### config.mk
export PLATFORM = ihp-sg13g2
export DESIGN_NAME = mem_arbiter_flat
export DESIGN_NICKNAME = d
export VERILOG_FILES = /design/src/rtl/mem_arbiter_if.sv /design/src/rtl/mem_arbiter.sv /design/src/flat_wrapper.sv
export SDC_FILE = /design/constraint.sdc
export NUM_CORES = 1
export LEC_CHECK = 0
export BUFFER_PORTS_ARGS = -buffer_cell sg13g2_buf_2
export CAP_MARGIN = 20
export CORE_UTILIZATION = 49
export DETAILED_ROUTE_END_ITERATION = 10
export GPL_ROUTABILITY_DRIVEN = 1
export PLACE_DENSITY = 0.79
export SKIP_LAST_GASP = 1
export SLEW_MARGIN = 20
export SYNTH_ARGS = -nofsm -noshare
export SYNTH_HDL_FRONTEND = slang
export SYNTH_SLANG_ARGS = --single-unit
### constraint.sdc
create_clock -name clk -period 1.9 [get_ports clk]
set_clock_uncertainty 0.15 [all_clocks]
set_input_delay 0.19 -clock clk [delete_from_list [all_inputs] [get_ports clk]]
set_output_delay 0.19 -clock clk [all_outputs]
set_load 0.03 [all_outputs]
### src/rtl/mem_arbiter_if.sv
// Bundled requester (imem/dmem) and memory-port signals for mem_arbiter.
// The arbiter uses the slave modport; the requesters/memory side uses master.
interface mem_arbiter_if #(
  parameter int unsigned ADDR_W = 32
);
  logic              imem_ren;
  logic [ADDR_W-1:0] imem_addr;
  logic              ihit;
  logic [31:0]       imem_load;

  logic              dmem_ren;
  logic              dmem_wen;
  logic [ADDR_W-1:0] dmem_addr;
  logic [31:0]       dmem_store;
  logic [2:0]        dmem_width;
  logic              dhit;
  logic [31:0]       dmem_load;

  logic              ram_ren;
  logic              ram_wen;
  logic [ADDR_W-1:0] ram_addr;
  logic [31:0]       ram_store;
  logic [2:0]        ram_width;
  logic [31:0]       ram_load;
  logic              ram_ready;

  logic              bus_err;

  modport slave (
    input  imem_ren, imem_addr, dmem_ren, dmem_wen, dmem_addr, dmem_store, dmem_width,
           ram_load, ram_ready,
    output ihit, imem_load, dhit, dmem_load, ram_ren, ram_wen, ram_addr, ram_store,
           ram_width, bus_err
  );

  modport master (
    output imem_ren, imem_addr, dmem_ren, dmem_wen, dmem_addr, dmem_store, dmem_width,
           ram_load, ram_ready,
    input  ihit, imem_load, dhit, dmem_load, ram_ren, ram_wen, ram_addr, ram_store,
           ram_width, bus_err
  );
endinterface

### src/rtl/mem_arbiter.sv
// Single-port memory arbiter between instruction fetch and data access, with ready timeout.
// Define MEM_ARB_RR_EN for round-robin arbitration instead of fixed data-over-instruction.
module mem_arbiter #(
  parameter int unsigned TIMEOUT_CYCLES = 64,
  parameter int unsigned ADDR_W         = 32
) (
  input logic          clk,
  input logic          nrst,
  mem_arbiter_if.slave bus
);

  localparam logic [1:0] IDLE  = 2'd0;
  localparam logic [1:0] IBUSY = 2'd1;
  localparam logic [1:0] DBUSY = 2'd2;

  localparam logic [2:0] WidthWord = 3'b010;

  logic [1:0]        state_q, state_d;
  logic [ADDR_W-1:0] addr_q, addr_d;
  logic [31:0]       store_q, store_d;
  logic [2:0]        width_q, width_d;
  logic              ren_q, ren_d;
  logic              wen_q, wen_d;
  logic [31:0]       cnt_q, cnt_d;
`ifdef MEM_ARB_RR_EN
  logic              last_d_q, last_d_d;  // 1: data was granted last
`endif

  logic ibusy, dbusy, busy, timeout, done;
  logic dreq, ireq, pick_d;

  assign ibusy = (state_q == IBUSY);
  assign dbusy = (state_q == DBUSY);
  assign busy  = ibusy | dbusy;

  assign timeout = busy && !bus.ram_ready && (TIMEOUT_CYCLES != 0) &&
                   (cnt_q == TIMEOUT_CYCLES - 1);
  assign done    = busy && (bus.ram_ready || timeout);

  assign dreq = bus.dmem_ren | bus.dmem_wen;
  assign ireq = bus.imem_ren;

`ifdef MEM_ARB_RR_EN
  assign pick_d = dreq && (!ireq || !last_d_q);
`else
  assign pick_d = dreq;
`endif

  always_comb begin
    state_d = state_q;
    addr_d  = addr_q;
    store_d = store_q;
    width_d = width_q;
    ren_d   = ren_q;
    wen_d   = wen_q;
    cnt_d   = cnt_q;
`ifdef MEM_ARB_RR_EN
    last_d_d = last_d_q;
`endif
    case (state_q)
      IDLE: begin
        cnt_d = '0;
        if (pick_d) begin
          addr_d  = bus.dmem_addr;
          store_d = bus.dmem_store;
          width_d = bus.dmem_width;
          // A simultaneous read+write request is a write
          wen_d   = bus.dmem_wen;
          ren_d   = bus.dmem_ren & ~bus.dmem_wen;
          state_d = DBUSY;
`ifdef MEM_ARB_RR_EN
          last_d_d = 1'b1;
`endif
        end else if (ireq) begin
          addr_d  = bus.imem_addr;
          store_d = '0;
          width_d = WidthWord;
          ren_d   = 1'b1;
          wen_d   = 1'b0;
          state_d = IBUSY;
`ifdef MEM_ARB_RR_EN
          last_d_d = 1'b0;
`endif
        end
      end
      IBUSY, DBUSY: begin
        if (done) begin
          state_d = IDLE;
          cnt_d   = '0;
        end else begin
          cnt_d = cnt_q + 32'd1;
        end
      end
      default: begin
        state_d = IDLE;
        cnt_d   = '0;
      end
    endcase
  end

  always_ff @(posedge clk or negedge nrst) begin
    if (!nrst) begin
      state_q <= IDLE;
      addr_q  <= '0;
      store_q <= '0;
      width_q <= '0;
      ren_q   <= 1'b0;
      wen_q   <= 1'b0;
      cnt_q   <= '0;
    end else begin
      state_q <= state_d;
      addr_q  <= addr_d;
      store_q <= store_d;
      width_q <= width_d;
      ren_q   <= ren_d;
      wen_q   <= wen_d;
      cnt_q   <= cnt_d;
    end
  end

`ifdef MEM_ARB_RR_EN
  always_ff @(posedge clk or negedge nrst) begin
    if (!nrst) begin
      last_d_q <= 1'b0;
    end else begin
      last_d_q <= last_d_d;
    end
  end
`endif

  // Memory port shows only latched values, and only while a transaction is in flight
  always_comb begin
    bus.ram_ren   = busy & ren_q;
    bus.ram_wen   = busy & wen_q;
    bus.ram_addr  = busy ? addr_q  : '0;
    bus.ram_store = busy ? store_q : '0;
    bus.ram_width = busy ? width_q : '0;
    bus.ihit      = done & ibusy;
    bus.dhit      = done & dbusy;
    bus.imem_load = (ibusy && bus.ram_ready) ? bus.ram_load : '0;
    bus.dmem_load = (dbusy && bus.ram_ready) ? bus.ram_load : '0;
    bus.bus_err   = timeout;
  end

endmodule
### src/flat_wrapper.sv
// flat-port wrapper written by rule: the top's interface ports become plain ports
module mem_arbiter_flat 
#(
  parameter int unsigned TIMEOUT_CYCLES = 64,
  parameter int unsigned ADDR_W         = 32
)
  (clk, nrst, bus_imem_ren, bus_imem_addr, bus_dmem_ren, bus_dmem_wen, bus_dmem_addr, bus_dmem_store, bus_dmem_width, bus_ram_load, bus_ram_ready, bus_ihit, bus_imem_load, bus_dhit, bus_dmem_load, bus_ram_ren, bus_ram_wen, bus_ram_addr, bus_ram_store, bus_ram_width, bus_bus_err);
  mem_arbiter_if #(.ADDR_W(ADDR_W)) bus_i ();
  input logic clk;
  input logic nrst;
  input wire logic [$bits(bus_i.imem_ren)-1:0] bus_imem_ren;
  input wire logic [$bits(bus_i.imem_addr)-1:0] bus_imem_addr;
  input wire logic [$bits(bus_i.dmem_ren)-1:0] bus_dmem_ren;
  input wire logic [$bits(bus_i.dmem_wen)-1:0] bus_dmem_wen;
  input wire logic [$bits(bus_i.dmem_addr)-1:0] bus_dmem_addr;
  input wire logic [$bits(bus_i.dmem_store)-1:0] bus_dmem_store;
  input wire logic [$bits(bus_i.dmem_width)-1:0] bus_dmem_width;
  input wire logic [$bits(bus_i.ram_load)-1:0] bus_ram_load;
  input wire logic [$bits(bus_i.ram_ready)-1:0] bus_ram_ready;
  output wire logic [$bits(bus_i.ihit)-1:0] bus_ihit;
  output wire logic [$bits(bus_i.imem_load)-1:0] bus_imem_load;
  output wire logic [$bits(bus_i.dhit)-1:0] bus_dhit;
  output wire logic [$bits(bus_i.dmem_load)-1:0] bus_dmem_load;
  output wire logic [$bits(bus_i.ram_ren)-1:0] bus_ram_ren;
  output wire logic [$bits(bus_i.ram_wen)-1:0] bus_ram_wen;
  output wire logic [$bits(bus_i.ram_addr)-1:0] bus_ram_addr;
  output wire logic [$bits(bus_i.ram_store)-1:0] bus_ram_store;
  output wire logic [$bits(bus_i.ram_width)-1:0] bus_ram_width;
  output wire logic [$bits(bus_i.bus_err)-1:0] bus_bus_err;
  assign bus_i.imem_ren = bus_imem_ren;
  assign bus_i.imem_addr = bus_imem_addr;
  assign bus_i.dmem_ren = bus_dmem_ren;
  assign bus_i.dmem_wen = bus_dmem_wen;
  assign bus_i.dmem_addr = bus_dmem_addr;
  assign bus_i.dmem_store = bus_dmem_store;
  assign bus_i.dmem_width = bus_dmem_width;
  assign bus_i.ram_load = bus_ram_load;
  assign bus_i.ram_ready = bus_ram_ready;
  assign bus_ihit = bus_i.ihit;
  assign bus_imem_load = bus_i.imem_load;
  assign bus_dhit = bus_i.dhit;
  assign bus_dmem_load = bus_i.dmem_load;
  assign bus_ram_ren = bus_i.ram_ren;
  assign bus_ram_wen = bus_i.ram_wen;
  assign bus_ram_addr = bus_i.ram_addr;
  assign bus_ram_store = bus_i.ram_store;
  assign bus_ram_width = bus_i.ram_width;
  assign bus_bus_err = bus_i.bus_err;
  mem_arbiter #(.TIMEOUT_CYCLES(TIMEOUT_CYCLES), .ADDR_W(ADDR_W)) u_core (.clk(clk), .nrst(nrst), .bus(bus_i));
endmodule
# After elaboration in Yosys (flattened, before gate mapping)
# Index checks and enable logic that the tools add are counted.
[totals]
regBits = 103
out_inout_bits = 136
word_cells = 54
[classes]
add_sub_neg = 1
n_eq_ne = 5
muxes = 21
bitwise = 8
n_reduce_logical = 12
[op_table]
columns = ["op", "n"]
rows = [
  ["two-way mux 32 bit", 10],
  ["adder 32 x 1 -> 32 bit (second input constant)", 1],
  ["== test 32 x 6 -> 1 bit (second input constant)", 1],
  ["two-way mux 3 bit", 3],
  ["two-way mux 2 bit", 3],
  ["AND 1 bit", 5],
  ["logical AND 1 bit", 5],
  ["two-way mux 1 bit", 4],
  ["case mux 2 bit (2 select lines)", 1],
  ["AND reduction 2 bit", 2],
  ["!= test 3 x 2 -> 1 bit (second input constant)", 1],
  ["== test 2 x 1 -> 1 bit (second input constant)", 1],
  ["== test 2 bit (second input constant)", 1],
  ["zero test 2 bit", 1],
  ["!= test 2 x 1 -> 1 bit (second input constant)", 1],
  ["OR 1 bit", 2],
  ["nonzero test 2 bit", 1],
  ["OR reduction 2 bit", 1],
  ["zero test 1 bit", 1],
  ["logical OR 1 bit", 1],
  ["inverter 1 bit", 1],
]

# Longest topological paths before layout
# Gate-level depths: netlist of run 1.
[depth]
word_depth = 8
depth_mapped = 9
depth_no_buf = 5

# Worst setup path before layout of run 1
# No wires, ideal clock.
[synth_timing]
path_kind = "reg-to-output"
from = "reg u_core.cnt_q[0]"
to = "out bus_dhit"
arrival_ps = 1273
required_ps = 1560
setup_slack_ps = 287
path_stages_with_launch = 7
path_buffers = 1
cell_sequence = "dfrbpq_1 buf_8 and4_2 nand3_1 nor4_2 nor2_1 nor2_1"
[synth_between]
elab_chain_len = 5
[synth_lines]
columns = ["item", "line_no", "text"]
rows = [
  ["from (decl)", "mem_arbiter.sv:24", "logic [31:0] cnt_q, cnt_d;"],
  ["from (signal assigned)", "mem_arbiter.sv:117", "cnt_q <= cnt_d;"],
  ["== test 32 x 6 -> 1 bit", "mem_arbiter.sv:37", "(cnt_q == TIMEOUT_CYCLES - 1);"],
  ["logical AND 1 bit", "mem_arbiter.sv:36", "assign timeout = busy && !bus.ram_ready && (TIMEOUT_CYCLES != 0) &&"],
  ["named net bus_bus_err", "flat_wrapper.sv:29", "output wire logic [$bits(bus_i.bus_err)-1:0] bus_bus_err;"],
  ["logical OR 1 bit", "mem_arbiter.sv:38", "assign done = busy && (bus.ram_ready || timeout);"],
  ["logical AND 1 bit", "mem_arbiter.sv:38", ""],
  ["AND 1 bit", "mem_arbiter.sv:139", "bus.dhit = done & dbusy;"],
  ["to (decl)", "flat_wrapper.sv:22", "output wire logic [$bits(bus_i.dhit)-1:0] bus_dhit;"],
]
# The timed path passes the listed nets, and every way through them passes these cells.

# Final worst setup path of run 1
[layout_timing]
from = "in bus_dmem_wen"
to = "reg u_core.addr_q[24]"
[layout_between]
elab_chain_len = 3
elab_cells_between_ends = 4
classes_between = "mux (1); bitwise (1); reduce/logical (2)"
[layout_lines]
columns = ["item", "line_no", "text"]
rows = [
  ["from (decl)", "flat_wrapper.sv:14", "input wire logic [$bits(bus_i.dmem_wen)-1:0] bus_dmem_wen;"],
  ["OR 1 bit *", "mem_arbiter.sv:40", "assign dreq = bus.dmem_ren | bus.dmem_wen;"],
  ["nonzero test 2 bit (no source line)", "-", ""],
  ["AND reduction 2 bit (no source line)", "-", ""],
  ["to (signal assigned)", "mem_arbiter.sv:112", "addr_q <= addr_d;"],
  ["to (decl)", "mem_arbiter.sv:19", "logic [ADDR_W-1:0] addr_q, addr_d;"],
]
# Every way passes the cells marked *; elsewhere a longest branch is shown, timed or not.
# A chain may end at the register's enable or synchronous reset.

==> results.tsv, run 1 <==
metric	value	unit
outcome	complete, but fails checks	
failing checks	max-fanout violations	
P&R area growth vs syn	48.4	%
Synth top cells by count	dfrbpq_1, and2_1, nor2b_1	
initial core utilization	50.4	%
initial antenna violation count	0	
DRC Markers	0	
total CTS buffers	17	
worst path cell trace	dlygate4sd3_1, buf_2, nor2_1, buf_2, buf_2, buf_1, and2_1, a21oi_1, dlygate4sd3_1, o21ai_1	
Overflow after GRT	0	
worst rel slew slack	85.9	%
first-pass GRT wire length	42.8	mm
CP required	1.91	ns
Critical Path End Type	flop	
CTS H-tree lvls	4	
Final HPWL DP	20.2	mm
Cells after Synth	629	
final slew viol count	0	
clock transition at the registers of the reported paths	0.03	ns
IO Pins	273	
Core Area	0.0199	mm2
Total Wirelength	29.3	mm
Overall Power	9.46	mW
FF+latch count, synth	103	
sequential share of the synthesized area	50.2	%
max-fanout violation count	1	
per-cell routed wire length	27.8	um
Cell Area, Placed	0.0126	mm2
row cnt	37	
unrepaired setup endpoints after global routing	true	
die span in y	178	um
Vias/cell	5.68	
Iteration-0 DRC Markers	468	
clk sinks	103	
Worst path slowest cell	dlygate4sd3_1	
Detailed Routing Iterations Pass 1	5	
final cell count without fillers	1054	
setup violators final	0	
syn nets	766	
Port Buffer Count	272	
chip width	178	um
Antenna Cells	0	
fin crit share	95.3	%
largest fanout on the critical path	8	
Top FF cell, synth	dfrbpq_1	
Mapped Area	0.0100	mm2
Lkg Pwr	448	nW
Hold Path Class	in2reg	
Crit Path Class	in2reg	
startpoint types	input pin	
worst hold slack	0.0130	ns
gpl congestion	0.576	
total placed cells including tap cells	936	
PwrDens	634	mW/mm2
most common cell in the netlist	dfrbpq_1	
CTS tree	done	
Die Area	0.0318	mm2
clk buf depth	2	
Worst IR Drop VDD	6480	uV
largest net degree at the start of global routing	17	
critical path data arrival time	1.82	ns
CP most frequent cell	buf_2	
min cycle time layout	1.81	ns
slowest cell delay on critical path	0.39	ns
CP top delay family	buffers and inverters	
Synth cell types	29	
via count	5987	
Yosys top cell area share	50.2	%
Final nets	1184	
cell taking the most area after synthesis	dfrbpq_1	
GRT Overall Usage	12.0	%
final instance area	0.0149	mm2
Max Clk Rate	552	MHz
final setup TNS	0	ns
layout cell share with drive strength beyond 1	31.9	%
synth top area cells	dfrbpq_1, and2_1, nor2b_1, a22oi_1, nor2_2	
Worst Max-Slew Pin Slew	0.353	ns
TAP cells	0	
syn_area_per_cell	16.0	um2
Final Hold Vio Count	0	
Yosys warnings	1	
Clock Latency Late Sink	0.29	ns
vias in the first global route	5929	
Critical path buffers and inverters	6	
Antenna Violating Nets Remaining	0	
root buf cell	buf_8	
Max Cap Violations	0	
cell type report:
| type | count | area, um2 |
|---|---|---|
| Inverter | 42 | 229 |
| Clock inverter | 9 | 49.0 |
| Clock buffer | 17 | 749 |
| Sequential cell | 103 | 5050 |
| Fill cell | 846 | 5020 |
| Timing Repair Buffer | 446 | 4590 |
| Multi-Input combinational cell | 437 | 4250 |
worst register-to-register path: cells and delay by family (launching register included):
family	cells	stage delay, ns
and+or+nand+nor	4	0.60
buffers and inverters	2	0.35
DFF	1	0.22
xor gates and xnor gates	1	0.14
routing by layer:
layer   vias to the layer above  track usage (%)  routed length [um]
Metal1                     2971                -                   -
Metal2                     2815             32.0               15700
Metal3                      197             17.1               12200
Metal4                        4            0.527                1330
Metal5                        -                0                   9
where the power goes:
group          total (mW)  internal [mW]  switching (mW)
logic                3.42           1.34            2.08
clock network        1.90           1.27           0.627
registers            4.14           3.91           0.234
what timing repair did:
item	in CTS	in global routing
setup endpoints to repair	0	39
resized for setup	0	6
endpoints found under the hold margin	71	0
setup buffers	0	2
hold buffers	90	0
cells by family (layout without fill, tap and decap cells):
family | after synthesis | after routing | synth area share, %
simple gates | 301 | 301 | 27.5
flops | 103 | 103 | 50.2
buf+inv | 89 | 514 | 7.51
xor+xnor | 31 | 31 | 4.48
mux | 2 | 2 | 0.361
compound gates | 103 | 103 | 9.95
cells in the final DEF (no fill, tap or decap), types with 35 or more instances in the layout:
cell type / instances
a22oi_1: 35
and2_1: 99
buf_1: 69
buf_2: 285
dfrbpq_1: 103
dlygate4sd3_1: 90
inv_1: 51
nand2_1: 44
nor2b_1: 70
o21ai_1: 35
registers in the layout (all words and copies together), names as in the netlist:
signal / cells
u_core.ren_q: 1
u_core.cnt_q: 32
u_core.state_q: 2
u_core.wen_q: 1
u_core.addr_q: 32
u_core.width_q: 3
u_core.store_q: 32
per-stage QoR:
step | setup WS [ns] | util (%)
global placement | 0.284 | 63.2
global route | -0.00209 | 74.8
detailed placement | 0.264 | 63.2
CTS | 0.0279 | 74.6
finish | 0.0887 | 74.8
floorplan | 0.287 | -
path summary, 6_finish.rpt:
check	startpoint	to	slack, ns	cells after the start
max	bus_dmem_wen	u_core.addr_q[24]$_DFFE_PN0P_	0.09	10
max reg2reg	u_core.cnt_q[10]$_DFF_PN0_	u_core.cnt_q[20]$_DFF_PN0_	0.31	7
max in group asynchronous	nrst	u_core.store_q[28]$_DFFE_PN0P_	1.03	4
min	bus_imem_addr[10]	u_core.addr_q[10]$_DFFE_PN0P_	0.01	4
min reg2reg	u_core.addr_q[27]$_DFFE_PN0P_	u_core.addr_q[27]$_DFFE_PN0P_	0.13	2
min in group asynchronous	nrst	u_core.store_q[12]$_DFFE_PN0P_	0.12	2
Power figures use the tool's default switching activity.
==> inputs of run 2 (changes only) <==
--- a/config.mk
+++ b/config.mk
@@ -11,6 +11,7 @@
 export DETAILED_ROUTE_END_ITERATION = 10
 export GPL_ROUTABILITY_DRIVEN = 1
 export PLACE_DENSITY = 0.79
+export REMOVE_ABC_BUFFERS = 1
 export SKIP_LAST_GASP = 1
 export SLEW_MARGIN = 20
 export SYNTH_ARGS = -nofsm -noshare
==> run 2 against run 1 <==
The run still ends with max-fanout violations unresolved. Highest routed layer is now Metal4. Die area unchanged. Register-to-register slack got worse by 0.08 ns. Final area decreased by 0.23%. Sequential power about the same. Worst setup slack got worse by 0.027 ns. Cell count decreased by 0.66%.
==> results.tsv, run 2 (same netlist as run 1, synthesis figures left out) <==
metric	value	unit
Final WS setup	0.0618	ns
crit path from	bus_dmem_wen	
most common cell after layout, fill and taps aside	buf_2	
largest net degree at the start of global routing	17	
via count	5962	
Overall Power	9.50	mW
unrepaired setup endpoints after global routing	true	
failing checks	max-fanout violations	
Place WS	0.235	ns
most frequent cells in the layout	buf_2, dfrbpq_1, and2_1, dlygate4sd3_1, nor2b_1	
clk sinks	103	
gpl congestion	0.589	
Worst Max-Slew Pin Slew	0.315	ns
worst rel slew slack	87.4	%
fin crit share	96.7	%
clk buf depth	2	
FF-to-FF Start	u_core.state_q[1]$_DFFE_PN0P_	
Max Clk Rate	544	MHz
Overflow after GRT	0	
CTS H-tree lvls	4	
Largest regs	u_core.addr_q (32), u_core.cnt_q (32), u_core.store_q (32)	
layout cell share with drive strength beyond 1	32.7	%
outcome	complete, but fails checks	
Worst IR Drop VDD	7600	uV
Antenna Violating Nets Remaining	0	
critical path data arrival time	1.83	ns
max-fanout violation count	1	
vias in the first global route	5837	
Layout fillers	809	
GRT Overall Usage	12.0	%
Detailed Routing Iterations Pass 1	7	
Antenna Cells	0	
per-cell routed wire length	27.6	um
total CTS buffers	17	
Final HPWL DP	20.1	mm
DRC Markers	0	
TAP cells	0	
Crit Path Class	in2reg	
Max Cap Violations	0	
Critical Path End Type	flop	
Hold Path Class	in2reg	
CTS tree	done	
Port Buffer Count	272	
IO Pins	273	
root buf cell	buf_8	
P&R area growth vs syn	48.1	%
largest fanout on the critical path	8	
min cycle time layout	1.84	ns
Total Wirelength	28.9	mm
Vias/cell	5.69	
final setup TNS	0	ns
final slew viol count	0	
chip width	178	um
Finished Core Util	74.6	%
initial antenna violation count	0	
Hold Crit Start	bus_imem_addr[7]	
Final Hold Vio Count	0	
Final nets	1177	
CP required	1.90	ns
first-pass GRT wire length	42.9	mm
clock transition at the registers of the reported paths	0.03	ns
Iteration-0 DRC Markers	564	
die span in y	178	um
Clock Latency Late Sink	0.30	ns
setup violators final	0	
initial core utilization	50.4	%
Lkg Pwr	460	nW
Die Area	0.0318	mm2
PwrDens	639	mW/mm2
row cnt	37	
startpoint types	input pin	
Core Area	0.0199	mm2
run 2: power breakdown:
| part | internal (mW) | total [mW] | switching, mW |
|---|---|---|---|
| Clock | 1.27 | 1.92 | 0.648 |
| Combinational | 1.34 | 3.43 | 2.09 |
| Sequential | 3.91 | 4.15 | 0.243 |
| Total | 6.52 | 9.50 | 2.98 |
run 2: worst max-delay path: stages:
cell and delay (ns):
dlygate4sd3_1 0.36, buf_2 0.09, nor2_1 0.12, buf_2 0.16
buf_2 0.14, buf_2 0.14, and2_1 0.10, a21oi_1 0.03
dlygate4sd3_1 0.39, o21ai_1 0.12
run 2: worst paths after layout:
check                                                 endpoint  slack (ns)  cells past startpoint
worst min register to register    u_core.addr_q[0]$_DFFE_PN0P_        0.13                      2
worst min-delay path              u_core.addr_q[7]$_DFFE_PN0P_        0.02                      4
max in group asynchronous       u_core.store_q[21]$_DFFE_PN0P_        0.67                      5
worst max-delay path             u_core.addr_q[18]$_DFFE_PN0P_        0.06                     10
worst max register to register       u_core.cnt_q[5]$_DFF_PN0_        0.23                      7
min in group asynchronous         u_core.addr_q[1]$_DFFE_PN0P_        0.36                      2
run 2: layout make-up:
cell class	instances	area (um2)	share of cell area [%]
sequential	103	5050	33.9
timing repair buffer	439	4530	30.5
multi-input combinational	437	4270	28.7
clock buffer	17	749	5.04
inverter	42	229	1.54
clock inverter	9	49.0	0.329
run 2: layer usage:
metal | up-vias | wire length (um) | GRT usage, %
Metal4 | 0 | 1480 | 0.398
Metal1 | 2962 | - | -
Metal5 | - | 0 | 0
Metal2 | 2771 | 15700 | 32.6
Metal3 | 229 | 11800 | 16.6
run 2: metrics by stage:
stage               hold WS, ns  std cells  instance area (um2)
global placement          0.120        932                12600
finish                   0.0185       1047                14900
CTS                     0.00372       1044                14800
floorplan                 0.110        582                 9520
global route             0.0107       1047                14900
detailed placement        0.124        932                12600
run 2: repair_timing:
action	in CTS	in global routing
gates cloned	0	0
pin swaps	1	4
hold endpoints to repair	69	0
setup buffers	1	3
endpoints found under the setup margin	8	48
hold buffers	85	0
resized for setup	0	14
==> inputs of run 3 (changes only) <==
--- a/config.mk
+++ b/config.mk
@@ -12,6 +12,7 @@
 export GPL_ROUTABILITY_DRIVEN = 1
 export PLACE_DENSITY = 0.79
 export REMOVE_ABC_BUFFERS = 1
+export SETUP_SLACK_MARGIN = 0.1
 export SKIP_LAST_GASP = 1
 export SLEW_MARGIN = 20
 export SYNTH_ARGS = -nofsm -noshare
==> run 3 against run 2 <==
The run still ends with max-fanout violations unresolved. Wire length fell by 1.8%. Fmax up 4.3%. Cell count rose by 0.38%. Critical path type is now reg2out. Register-to-register slack is essentially flat. Die area unchanged. Total power barely moved. Critical endpoint is now bus_ihit. Largest cell class unchanged.
==> results.tsv, run 3 (same netlist as run 1, synthesis figures left out) <==
metric	value	unit
initial antenna violation count	0	
Final nets	1181	
GRT Overall Usage	11.7	%
Max Cap Violations	0	
via count	5906	
Final HPWL DP	20.1	mm
Comb power frac	36.2	%
Hold Path Class	in2reg	
largest net degree at the start of global routing	17	
Overflow after GRT	0	
clock share of power	20.2	%
CTS tree	done	
Worst Max-Slew Pin Slew	0.312	ns
largest fanout on the critical path	4	
Finished Core Util	75.1	%
critical path data arrival time	1.42	ns
die span in y	178	um
row cnt	37	
Vias/cell	5.62	
unrepaired setup endpoints after global routing	true	
Detailed Routing Iterations Pass 1	5	
setup violators final	0	
clk buf depth	2	
final slew viol count	0	
gpl congestion	0.589	
Net Sw Power	2.95	mW
Port Buffer Count	272	
chip width	178	um
total CTS buffers	17	
clk sinks	103	
Sw Share	31.0	%
failing checks	max-fanout violations	
Flop pwr share	43.6	%
Layout fillers	802	
DRC Markers	0	
PwrDens	634	mW/mm2
Worst IR Drop VDD	6680	uV
Critical Path End Type	output pin	
Die Area	0.0318	mm2
final setup TNS	0	ns
P&R area growth vs syn	49.1	%
Internal	6.55	mW
most frequent cells in the layout	buf_2, dfrbpq_1, and2_1, dlygate4sd3_1, nor2b_1	
layout cell share with drive strength beyond 1	33.8	%
Antenna Cells	0	
Total Wirelength	28.4	mm
worst rel slew slack	87.5	%
TAP cells	0	
Lkg Pwr	457	nW
max-fanout violation count	1	
Iteration-0 DRC Markers	389	
Register Area	0.00505	mm2
Core Area	0.0199	mm2
Final Hold Vio Count	0	
fin crit share	92.8	%
min cycle time layout	1.76	ns
first-pass GRT wire length	41.9	mm
initial core utilization	50.4	%
most common cell after layout, fill and taps aside	buf_2	
clock transition at the registers of the reported paths	0.03	ns
footprint of the multi-input gates	0.00432	mm2
vias in the first global route	5768	
per-cell routed wire length	27.0	um
Clock Latency Late Sink	0.30	ns
CTS H-tree lvls	4	
outcome	complete, but fails checks	
Crit Path Class	reg2out	
Max Clk Rate	567	MHz
startpoint types	flop	
Antenna Violating Nets Remaining	0	
CP required	1.56	ns
IO Pins	273	
Largest regs	u_core.addr_q (32), u_core.cnt_q (32), u_core.store_q (32)	
root buf cell	buf_8	
run 3: what timing repair did:
item	CTS	global route
setup buffers	2	7
gates resized for setup	3	27
pin swaps	2	5
cloned	0	0
setup endpoints to repair	25	121
hold buffers	84	0
endpoints found under the hold margin	68	0
run 3: layer usage:
metal / track usage [%] / vias to the layer above / wire length, um
Metal1: - / 2968 / -
Metal2: 31.3 / 2735 / 15200
Metal3: 16.8 / 201 / 11700
Metal4: 0.327 / 2 / 1450
Metal5: 0 / - / 4
run 3: path summary, 6_finish.rpt:
| check | start | endpoint | slack [ns] | cells after the start |
|---|---|---|---|---|
| max | u_core.state_q[1]$_DFFE_PN0P_ | bus_ihit | 0.14 | 7 |
| min | bus_imem_addr[20] | u_core.addr_q[20]$_DFFE_PN0P_ | 0.02 | 4 |
| max reg2reg | u_core.state_q[1]$_DFFE_PN0P_ | u_core.cnt_q[15]$_DFF_PN0_ | 0.22 | 10 |
| min reg2reg | u_core.addr_q[0]$_DFFE_PN0P_ | u_core.addr_q[0]$_DFFE_PN0P_ | 0.13 | 2 |
| max in group asynchronous | nrst | u_core.store_q[21]$_DFFE_PN0P_ | 0.69 | 5 |
| min in group asynchronous | nrst | u_core.addr_q[1]$_DFFE_PN0P_ | 0.35 | 2 |
run 3: final cells by class:
class | instances | area share, %
clock inverter | 9 | 0.327
sequential | 103 | 33.7
clock buffer | 17 | 5.00
inverter | 42 | 1.54
multi-input combinational | 437 | 28.8
timing repair buffer | 443 | 30.6
run 3: stage by stage:
stage | hold slack, ns | power, mW | instances | setup WS, ns | area (um2)
after floorplan | 0.110 | 6.14 | 582 | -2.75 | 9520
after global placement | 0.120 | 7.26 | 932 | 0.266 | 12600
after detailed placement | 0.124 | 7.31 | 932 | 0.235 | 12600
after CTS | 0.000579 | 9.39 | 1044 | 0.0815 | 14800
after global routing | 0.00559 | 9.89 | 1051 | 0.0463 | 15000
final | 0.0213 | 9.50 | 1051 | 0.137 | 15000
run 3: critical path, cell delays in order, from the launching register on:
cell and delay, ns:
dfrbpq_1 0.20, xnor2_1 0.13, buf_2 0.10, or4_1 0.18, nor4_2 0.16, nor2_2 0.10
nor2_1 0.11, buf_4 0.15
run 3: power groups by stage:
stage	clock network, mW	logic (mW)	registers (mW)
global placement	0	3.13	4.13
CTS	1.94	3.32	4.12
global route	2.02	3.68	4.18
finish	1.92	3.44	4.14
floorplan	0	2.06	4.08
detailed placement	0	3.17	4.15
